--- config.mk ---
export PLATFORM = ihp-sg13g2
export DESIGN_NAME = uart_rx_param
export DESIGN_NICKNAME = d
export VERILOG_FILES = /design/src/rtl/uart_pkg.sv /design/src/rtl/uart_rx_fifo.sv /design/src/rtl/uart_rx_param.sv
export SDC_FILE = /design/constraint.sdc
export NUM_CORES = 1
export LEC_CHECK = 0
export ABC_CLOCK_PERIOD_IN_PS = 2800
export BUFFER_PORTS_ARGS = -buffer_cell sg13g2_buf_4
export CAP_MARGIN = 20
export CORE_MARGIN = 24
export CORE_UTILIZATION = 25
export CTS_BUF_LIST = sg13g2_buf_4 sg13g2_buf_8
export DETAILED_ROUTE_END_ITERATION = 12
export MAX_ROUTING_LAYER = Metal4
export SYNTH_ARGS = -nofsm -noshare
export SYNTH_HDL_FRONTEND = slang
export SYNTH_SLANG_ARGS = --single-unit
--- constraint.sdc ---
create_clock -name clk -period 2.8 [get_ports clk]
set_clock_uncertainty 0.05 [all_clocks]
set_input_delay 0.28 -clock clk [delete_from_list [all_inputs] [get_ports clk]]
set_output_delay 0.28 -clock clk [all_outputs]
set_load 0.01 [all_outputs]
--- src/rtl/uart_pkg.sv ---
// Shared types for the parametrised UART receiver.
// The PARITY state exists only when UART_RX_PARITY_EN is defined.
package uart_pkg;

    localparam int UART_MAX_DATA_BITS = 9;

    typedef enum logic [2:0] {
        ST_IDLE   = 3'd0,
        ST_START  = 3'd1,
        ST_DATA   = 3'd2,
`ifdef UART_RX_PARITY_EN
        ST_PARITY = 3'd3,
`endif
        ST_STOP   = 3'd4,
        ST_BREAK  = 3'd5
    } uart_rx_state_t;

    // Widest entry form; the receiver declares its own DATA_BITS-wide copy.
    typedef struct packed {
        logic                          parity_err;
        logic                          frame_err;
        logic [UART_MAX_DATA_BITS-1:0] data;
    } uart_rx_entry_t;

    function automatic int clocks_per_bit(input int clock_rate, input int baud_rate);
        return clock_rate / baud_rate;
    endfunction

endpackage

--- src/rtl/uart_rx_fifo.sv ---
// Shift-register receive FIFO: mem_q[0] is the head register that drives the outputs,
// a pop shifts every entry down by one.
module uart_rx_fifo #(
    parameter int WIDTH = 10,
    parameter int DEPTH = 4
) (
    input  logic             clk,
    input  logic             rst,
    input  logic             push_i,
    input  logic [WIDTH-1:0] wdata_i,
    input  logic             pop_i,
    output logic [WIDTH-1:0] rdata_o,
    output logic             full_o,
    output logic             empty_o
);
    localparam int CNTW = $clog2(DEPTH + 1);
    localparam int IW   = $clog2(DEPTH);

    if (DEPTH < 2 || (DEPTH & (DEPTH - 1)) != 0) begin : g_depth_err
        $error("uart_rx_fifo: DEPTH must be a power of two and at least 2");
    end

    logic [WIDTH-1:0] mem_q [DEPTH];
    logic [WIDTH-1:0] mem_d [DEPTH];
    logic [CNTW-1:0]  count_q, count_d;
    logic [IW-1:0]    wr_idx;
    logic             do_pop, do_push;

    assign full_o  = (count_q == CNTW'(DEPTH));
    assign empty_o = (count_q == '0);
    assign do_pop  = pop_i & ~empty_o;
    // A push into a full FIFO still lands when the head leaves on the same edge.
    assign do_push = push_i & (~full_o | do_pop);
    assign wr_idx  = do_pop ? IW'(count_q - 1'b1) : IW'(count_q);
    assign rdata_o = mem_q[0];

    always_comb begin
        for (int i = 0; i < DEPTH; i++) mem_d[i] = mem_q[i];
        count_d = count_q;
        if (do_pop) begin
            for (int i = 0; i < DEPTH - 1; i++) mem_d[i] = mem_q[i + 1];
        end
        if (do_push) mem_d[wr_idx] = wdata_i;
        case ({do_push, do_pop})
            2'b10:   count_d = count_q + 1'b1;
            2'b01:   count_d = count_q - 1'b1;
            default: count_d = count_q;
        endcase
    end

    always_ff @(posedge clk) begin
        if (rst) begin
            for (int i = 0; i < DEPTH; i++) mem_q[i] <= '0;
            count_q <= '0;
        end else begin
            mem_q   <= mem_d;
            count_q <= count_d;
        end
    end

endmodule

--- src/rtl/uart_rx_param.sv ---
// Parametrised UART receiver: 2-flop synchroniser, 3-sample majority per bit, framing/parity
// checks and a receive FIFO with valid/ready output. Define UART_RX_PARITY_EN for a parity bit.
module uart_rx_param
    import uart_pkg::*;
#(
    parameter int CLOCK_RATE = 10_000_000,
    parameter int BAUD_RATE  = 115_200,
    parameter int DATA_BITS  = 8,
    parameter int STOP_BITS  = 1,
    parameter int PARITY_ODD = 0,
    parameter int FIFO_DEPTH = 4
) (
    input  logic                 clk,
    input  logic                 rst,
    input  logic                 rxd,
    output logic [DATA_BITS-1:0] data,
    output logic                 valid,
    input  logic                 ready,
    output logic                 frame_err,
    output logic                 parity_err,
    output logic                 overflow,
    output logic                 busy
);
    localparam int CPB  = clocks_per_bit(CLOCK_RATE, BAUD_RATE);
    localparam int HALF = CPB / 2;
    localparam int CW   = $clog2(CPB);
    localparam logic [CW-1:0] CNT_S0   = CW'(HALF - 1);
    localparam logic [CW-1:0] CNT_S1   = CW'(HALF);
    localparam logic [CW-1:0] CNT_DEC  = CW'(HALF + 1);
    localparam logic [CW-1:0] CNT_LAST = CW'(CPB - 1);
    localparam logic [3:0]    LAST_DATA = 4'(DATA_BITS - 1);
    localparam logic [3:0]    LAST_STOP = 4'(STOP_BITS - 1);

    if (CPB < 4) begin : g_cpb_err
        $error("uart_rx_param: CLOCK_RATE/BAUD_RATE must be at least 4");
    end
    if (DATA_BITS < 5 || DATA_BITS > 9) begin : g_data_err
        $error("uart_rx_param: DATA_BITS must be 5..9");
    end
    if (STOP_BITS < 1 || STOP_BITS > 2 || PARITY_ODD < 0 || PARITY_ODD > 1) begin : g_cfg_err
        $error("uart_rx_param: STOP_BITS must be 1..2 and PARITY_ODD 0..1");
    end

    typedef struct packed {
        logic                 parity_err;
        logic                 frame_err;
        logic [DATA_BITS-1:0] data;
    } entry_t;

    uart_rx_state_t       state_q, state_d;
    logic                 sync1_q, sync2_q, rxs;
    logic [CW-1:0]        cnt_q, cnt_d;
    logic [3:0]           bit_q, bit_d;
    logic                 s0_q, s0_d, s1_q, s1_d;
    logic [DATA_BITS-1:0] shift_q, shift_d;
    logic                 ferr_q, ferr_d, perr_q, perr_d;
    logic                 push_q, push_d, overflow_q;
    entry_t               entry_q, entry_d, head;
    logic                 maj, decide, wrap, ferr_new;
    logic                 fifo_full, fifo_empty;

    assign rxs      = sync2_q;
    assign maj      = (s0_q & s1_q) | (s0_q & rxs) | (s1_q & rxs);
    assign decide   = (cnt_q == CNT_DEC);
    assign wrap     = (cnt_q == CNT_LAST);
    assign ferr_new = ferr_q | ~maj;

    always_comb begin
        state_d = state_q;
        cnt_d   = cnt_q + 1'b1;
        bit_d   = bit_q;
        s0_d    = s0_q;
        s1_d    = s1_q;
        shift_d = shift_q;
        ferr_d  = ferr_q;
        perr_d  = perr_q;
        push_d  = 1'b0;
        entry_d = entry_q;
        if (cnt_q == CNT_S0) s0_d = rxs;
        if (cnt_q == CNT_S1) s1_d = rxs;
        case (state_q)
            ST_IDLE: begin
                cnt_d  = '0;
                bit_d  = '0;
                ferr_d = 1'b0;
                perr_d = 1'b0;
                if (!rxs) state_d = ST_START;
            end
            ST_START: begin
                if (wrap) begin
                    cnt_d   = '0;
                    state_d = ST_DATA;
                end
                if (decide && maj) state_d = ST_IDLE;
            end
            ST_DATA: begin
                if (decide) shift_d = {maj, shift_q[DATA_BITS-1:1]};
                if (wrap) begin
                    cnt_d = '0;
                    if (bit_q == LAST_DATA) begin
                        bit_d = '0;
`ifdef UART_RX_PARITY_EN
                        state_d = ST_PARITY;
`else
                        state_d = ST_STOP;
`endif
                    end else begin
                        bit_d = bit_q + 1'b1;
                    end
                end
            end
`ifdef UART_RX_PARITY_EN
            ST_PARITY: begin
                if (decide) perr_d = maj ^ (^shift_q) ^ (PARITY_ODD != 0);
                if (wrap) begin
                    cnt_d   = '0;
                    state_d = ST_STOP;
                end
            end
`endif
            ST_STOP: begin
                // The entry is taken mid-stop-bit so a following start bit is seen in IDLE.
                if (decide) begin
                    ferr_d = ferr_new;
                    if (bit_q == LAST_STOP) begin
                        push_d             = 1'b1;
                        entry_d.parity_err = perr_q;
                        entry_d.frame_err  = ferr_new;
                        entry_d.data       = shift_q;
                        state_d            = ferr_new ? ST_BREAK : ST_IDLE;
                    end
                end
                if (wrap && bit_q != LAST_STOP) begin
                    cnt_d = '0;
                    bit_d = bit_q + 1'b1;
                end
            end
            ST_BREAK: begin
                cnt_d = '0;
                if (rxs) state_d = ST_IDLE;
            end
            default: state_d = ST_IDLE;
        endcase
    end

    always_ff @(posedge clk) begin
        if (rst) begin
            sync1_q    <= 1'b1;
            sync2_q    <= 1'b1;
            state_q    <= ST_IDLE;
            cnt_q      <= '0;
            bit_q      <= '0;
            s0_q       <= 1'b1;
            s1_q       <= 1'b1;
            shift_q    <= '0;
            ferr_q     <= 1'b0;
            perr_q     <= 1'b0;
            push_q     <= 1'b0;
            entry_q    <= '0;
            overflow_q <= 1'b0;
        end else begin
            sync1_q    <= rxd;
            sync2_q    <= sync1_q;
            state_q    <= state_d;
            cnt_q      <= cnt_d;
            bit_q      <= bit_d;
            s0_q       <= s0_d;
            s1_q       <= s1_d;
            shift_q    <= shift_d;
            ferr_q     <= ferr_d;
            perr_q     <= perr_d;
            push_q     <= push_d;
            entry_q    <= entry_d;
            overflow_q <= push_q & fifo_full & ~ready;
        end
    end

    uart_rx_fifo #(
        .WIDTH ($bits(entry_t)),
        .DEPTH (FIFO_DEPTH)
    ) u_fifo (
        .clk     (clk),
        .rst     (rst),
        .push_i  (push_q),
        .wdata_i (entry_q),
        .pop_i   (ready),
        .rdata_o (head),
        .full_o  (fifo_full),
        .empty_o (fifo_empty)
    );

    assign data       = head.data;
    assign frame_err  = head.frame_err;
    assign parity_err = head.parity_err;
    assign valid      = ~fifo_empty;
    assign overflow   = overflow_q;
    assign busy       = (state_q != ST_IDLE);

endmodule

# [After elaboration in Yosys (flattened, before gate mapping)]
# Cells that the tools add are included.
[classes] add_sub_neg=4 n_lt_le_gt_ge=2 eq_ne=20 muxes=27 bitwise_logic=18 n_reduce_logical=19
[op_table] operator="40-bit bitwise mux" count=1
[op_table] operator="40-bit 2-to-1 mux" count=1
[op_table] operator="30-bit 2-to-1 mux" count=1
[op_table] operator="3-bit 2-to-1 mux" count=9
[op_table] operator="7-bit by 6-bit == test with 1-bit output (second input constant)" count=3
[op_table] operator="7-bit one-hot mux with 3 select lines" count=1
[op_table] operator="10-bit demux with 2-bit select" count=1
[op_table] operator="3-bit one-hot mux with 5 select lines" count=1
[op_table] operator="7-bit 2-to-1 mux" count=2
[op_table] operator="2-bit != test (second input constant)" count=7
[op_table] operator="4-bit 2-to-1 mux" count=3
[op_table] operator="4-bit one-hot mux with 3 select lines" count=1
[op_table] operator="10-bit 2-to-1 mux" count=1
[op_table] operator="3-bit == test (second input constant)" count=3
[op_table] operator="7-bit by 1-bit adder with 7-bit output (second input constant)" count=1
[op_table] operator="1-bit bitwise AND" count=7
[op_table] operator="7-bit == test (second input constant)" count=1
[op_table] operator="7-bit AND reduction" count=1
[op_table] operator="3-bit logical NOT" count=2
[op_table] operator="1-bit inverter" count=6
[op_table] operator="3-bit one-hot mux with 2 select lines" count=1
[op_table] operator="3-bit AND reduction" count=2
[op_table] operator="3-bit nonzero test" count=2
[op_table] operator="4-bit by 1-bit adder with 4-bit output (second input constant)" count=1
[op_table] operator="other kinds (22)" count=31
[totals] ff_bits=81 input_bits=4 elab_cells=108

# [Longest topological paths before layout]
[logic_depth] word_depth=11 ltp_mapped=8 mapped_depth_nobuf=5

# [Cells and area by module]
# A second synthesis with hierarchy kept.
[unflattened] cells_unflattened=493 hier_area_um2=7881.2
[by_module_without_submodules] mod="uart_rx_fifo" instances=1 cells_each=262 area_per_inst_um2=4238.0 seq_area_each_um2=2106.5
[by_module_without_submodules] mod="uart_rx_param" instances=1 cells_each=231 area_per_inst_um2=3643.2 seq_area_each_um2=1861.6

# [Worst setup path after synthesis]
# OpenSTA, ideal clock, no wires.
[synth_path] path_kind="reg-to-reg" from="reg cnt_q[4]" to="reg state_q[0]" arrival_time_ns=1.048 slack_ns=1.584 stages_incl_launch_ff=7 period_less_slack_ns=1.216 cell_sequence="dfrbpq_1 or2_1 or4_2 buf_4 a221oi_1 o21ai_1 mux2_1"
[synth_between] elab_chain_cells=4 word_cells_on_any_way=9 classes_between="eq/ne (5); mux (2); reduce/logical (2)"
[synth_rtl] item="from (decl)" line_no="uart_rx_param.sv:52" source="logic [CW-1:0] cnt_q, cnt_d;"
[synth_rtl] item="from (signal assigned)" line_no="uart_rx_param.sv:165" source="cnt_q <= cnt_d;"
[synth_rtl] item="7-bit by 6-bit == test with 1-bit output" line_no="uart_rx_param.sv:64" source="assign decide = (cnt_q == CNT_DEC);"
[synth_rtl] item="1-bit logical AND" line_no="uart_rx_param.sv:94" source="if (decide && maj) state_d = ST_IDLE;"
[synth_rtl] item="3-bit != test (no line) or 3-bit 2-to-1 mux (tied branches)"
[synth_rtl] item="7-bit AND reduction (no line) or 3-bit one-hot mux with 5 select lines (tied branches)"
[synth_rtl] item="to (signal assigned)" line_no="uart_rx_param.sv:164" source="state_q <= state_d;"
[synth_rtl] item="to (decl)" line_no="uart_rx_param.sv:50" source="uart_rx_state_t state_q, state_d;"
# Parallel ways exist; a longest one is shown, timed or not.
# A chain may end at the register's enable or synchronous reset.

# [Final worst setup path]
[layout_path] from="reg u_fifo.count_q[1]" to="reg u_fifo.mem_q[18] (netlist bit)"
[layout_between] elab_chain_cells=11 word_cells_on_any_way=18 classes_between="add/sub (1); order compare (2); eq/ne (1); mux (6); bitwise (6); reduce/logical (2)"
[layout_rtl] item="from (decl)" line_no="uart_rx_fifo.sv:25" source="logic [CNTW-1:0] count_q, count_d;"
[layout_rtl] item="from (signal assigned)" line_no="uart_rx_fifo.sv:57" source="count_q <= count_d;"
[layout_rtl] item="branches (longest 10 deep; another with 3-bit by 1-bit subtractor with 3-bit output)"
[layout_rtl] item="40-bit 2-to-1 mux *" line_no="uart_rx_fifo.sv:43" source="if (do_push) mem_d[wr_idx] = wdata_i;"
[layout_rtl] item="to (signal assigned)" line_no="uart_rx_fifo.sv:56" source="mem_q <= mem_d;"
[layout_rtl] item="to (decl)" line_no="uart_rx_fifo.sv:23" source="logic [WIDTH-1:0] mem_q [DEPTH];"
# Mark *: on every way between the ends.

==> flow_results.org <==
** Outcome
- The run finished, with violations left.
- The checks that failed: max-fanout violations.

** Critical path
- At the worst endpoint, the required time is 2.86 ns.
- Crit Path Category :: reg2reg
- STA classifies the critical path startpoint as a register.
- STA puts the critical path data arrival time at 1.55 ns.
- Critical Path Fanout Max :: 8
- The worst setup path is captured at a register.

** Timing
- Unrepaired setup endpoints after global routing :: no
- Fin. Hold Viols :: 0
- Sum Neg Setup Slack :: 0 ns
- Number of max-fanout violations in the final report :: 1
- Worst slew margin relative to its limit :: 86.49%
- Final period demand of the worst path :: 1.490 ns
- The number of max-slew violations in the final report was 0.
- The final critical path takes up 53.21% of the cycle.
- Final critical-path setup slack :: 1.310 ns
- Achievable clock frequency :: 671.2 MHz
- For the pin with the worst max-slew slack, the measured transition is 0.3387 ns.
- Setup violations remaining at the end of the flow were counted as 0.

** Yosys
- After synthesis, the mean cell area works out to 16.43 sq um.
- The mapped netlist covers 7769 sq um.
- Top FF cell, synth :: dfrbpq_1
- Count of unique library cells instantiated by Yosys :: 36
- Yosys reg bits :: 81
- After synthesis, flip-flops and latches occupy 51.08% of the total area.
- Synthesis produced a netlist whose cell count is 473.
- Ys Warns :: 1

** Die
- For this configuration, the core starts out at a cell density of 25.93%.
- The flow inserted 0 tap cells.
- The floorplan step defined a die boundary enclosing 50300 sq um.
- In this run the core area contains 45 standard-cell rows.
- Core ar. :: 29960 sq um
- 17 I/O pins were placed.
- Floorplan die height :: 224.3 microns
- The floorplan step set the die width to 224.3 microns.

** Layout
- Multi-input combinational cell area :: 3340 sq um
- Antenna cell count :: 0
- Measured on the finished design, the core utilization comes to 29.81%.
- Filler instances :: 2017
- Storage cell area :: 3968 sq um
- In the final design database the tool counted 586 nets.
- The post-route netlist has 7.731% of its cells at a drive strength greater than 1.
- The top cell types in the final layout, fill and taps aside, are dfrbpq_1, tiehi, nor2_1.
- From synthesis to final layout, the design area changed by 14.97%.

** CTS
- Root Buffer Master :: buf_8
- Clock tree from TritonCTS :: done
- CTS resizes :: 0
- After clock tree synthesis, the clock-pin slew on the worst setup and hold paths is 0.03 ns.
- In this run the deepest clock path goes through 2 buffers.
- Clock latency on the worst-skew pair :: 0.23 ns
- Level count of the clock H-tree :: 4
- In this run, post-CTS hold repair placed 0 buffers.
- # clock sinks :: 81
- Setup bufs post-CTS :: 0
- Clock buffer count from CTS :: 17

** GRT
- Entering global routing, the biggest net connects 17 pins.
- Overall global routing resource usage :: 4.413%
- Via count of the first global-routing pass :: 3323
- Remaining global-route overflow :: 0
- Antenna violations before repair :: 0
- The first global-routing pass estimated 19150 microns of wire.

** Placed design
- In this run the tool buffered the top-level ports with 16 buffer cells.
- Final weighted congestion of routability-driven global placement :: 0.5947
- Summed over all nets, the half-perimeter wirelength after detailed placement is 8395 microns.
- Prior to clock tree synthesis, the placed netlist has a worst setup slack of 1.275 ns.

** Power
- Maximum vdd drop :: 14.88 mV
- In this run the static leakage power is 1345 nW.
- The design draws 0.002515 W.
- Dividing total power by cell area gives a power density of 281.6 nW/um^2.

** Worst hold path
- The tightest min-delay check is of the in2reg type.

** Job
- Across the run, the number of max-cap violations was 0.

** Routing
- The count of nets left with antenna violations once routing finished came out at 0.
- Pre-Repair DR Iteration Count :: 4
- The detailed router placed 3213 vias in this run.
- After detailed routing, the number of vias per cell comes to 5.400.
- Per-cell routed wire length :: 18.78 microns
- After detailed routing, the total wire length is 11170 microns.
- After detailed routing, the number of remaining DRC violations is 0.
- After the first detailed-routing iteration, the DRC count stood at 168.
-- registers in the layout, indices dropped and copies added, names as in the netlist --
signal / count
s0_q: 1
push_q: 1
ferr_q: 1
entry_q: 9
rxs: 1
shift_q: 8
cnt_q: 7
s1_q: 1
overflow: 1
u_fifo.mem_q: 30
bit_q: 4
sync1_q: 1
u_fifo.count_q: 3
state_q: 3
u_fifo.rdata_o: 10
-- worst max-delay path, stage by stage, from the launching register on --
cell and delay [ns]:
dfrbpq_1 0.23, nor3_1 0.16, nand2b_1 0.24, buf_1 0.20, buf_1 0.18, mux2_1 0.20, nor2_1 0.07, nor3_1 0.04
-- worst paths after layout --
kind	startpoint	to	slack, ns	cells past startpoint
worst max-delay path	u_fifo.count_q[1]	u_fifo.mem_q[18]	1.31	7
worst min-delay path	rst	bit_q[2]	0.16	2
worst max register to register	u_fifo.count_q[1]	u_fifo.mem_q[18]	1.31	7
worst min register to register	sync1_q	rxs	0.23	1
-- cell families after synthesis --
group,share of synthesized area (%)
compound gates,7.541
xor+xnor,1.681
buf+inv,5.839
flops,51.08
mux,7.707
other cells,0.09342
simple gates,26.06
-- layer usage --
| layer | wire [microns] | part of all wire [%] | global-route usage, % |
|---|---|---|---|
| Metal2 | 6240 | 56 | 7.996 |
| Metal3 | 4801 | 43 | 5.064 |
| Metal4 | 132 | 1.2 | 0 |
| Metal5 | 0 | 0 | - |
-- metrics by stage --
step	instances	area (sq um)	hold WS [ns]
6_report	595	8932	0.1586
5_1_grt	595	8932	0.1293
4_1_cts	595	8932	0.1392
3_5_place_dp	563	8450	0.2200
3_3_place_gp	563	8450	0.2185
2_1_floorplan	553	8350	0.2089
-- synthesized netlist by cell type, types with 2 or more instances --
master / number / share of area (%)
dfrbpq_1: 81 / 51
nor2_1: 64 / 6.0
nand2_1: 58 / 5.4
a21oi_1: 38 / 4.4
nor3_1: 37 / 4.3
mux2_1: 33 / 7.7
buf_1: 23 / 2.1
nand2b_1: 20 / 2.3
nor2b_1: 17 / 2.0
buf_2: 12 / 1.4
o21ai_1: 11 / 1.3
inv_1: 9 / 0.63
nand3_1: 9 / 1.1
or2_1: 7 / 0.82
nor4_1: 6 / 0.84
xnor2_1: 5 / 0.93
a221oi_1: 4 / 0.75
a22oi_1: 4 / 0.56
xor2_1: 4 / 0.75
and2_1: 3 / 0.35
buf_4: 3 / 0.56
buf_8: 3 / 0.91
or4_2: 3 / 0.63
a21o_1: 2 / 0.33
and3_1: 2 / 0.33
and4_1: 2 / 0.37
inv_2: 2 / 0.19
nand3b_1: 2 / 0.33
nor2_2: 2 / 0.28
-- report_power, final --
part	switching, W	internal, W	total [W]
Sequential	0.00000885	0.00158	0.00159
Clock	0.000318	0.000458	0.000777
Combinational	0.0000909	0.0000610	0.000152
Total	0.000418	0.00210	0.00252
-- layout make-up --
cell class / instances / share of cell area, %
clock buffers: 17 / 4.489
clock inverters: 15 / 0.9141
inverters: 11 / 0.7109
multi-input cells: 339 / 37.40
flip-flops and latches: 81 / 44.42
tie cells: 81 / 6.581
repair buffers: 51 / 5.484
(Power assumes the default switching activity.)
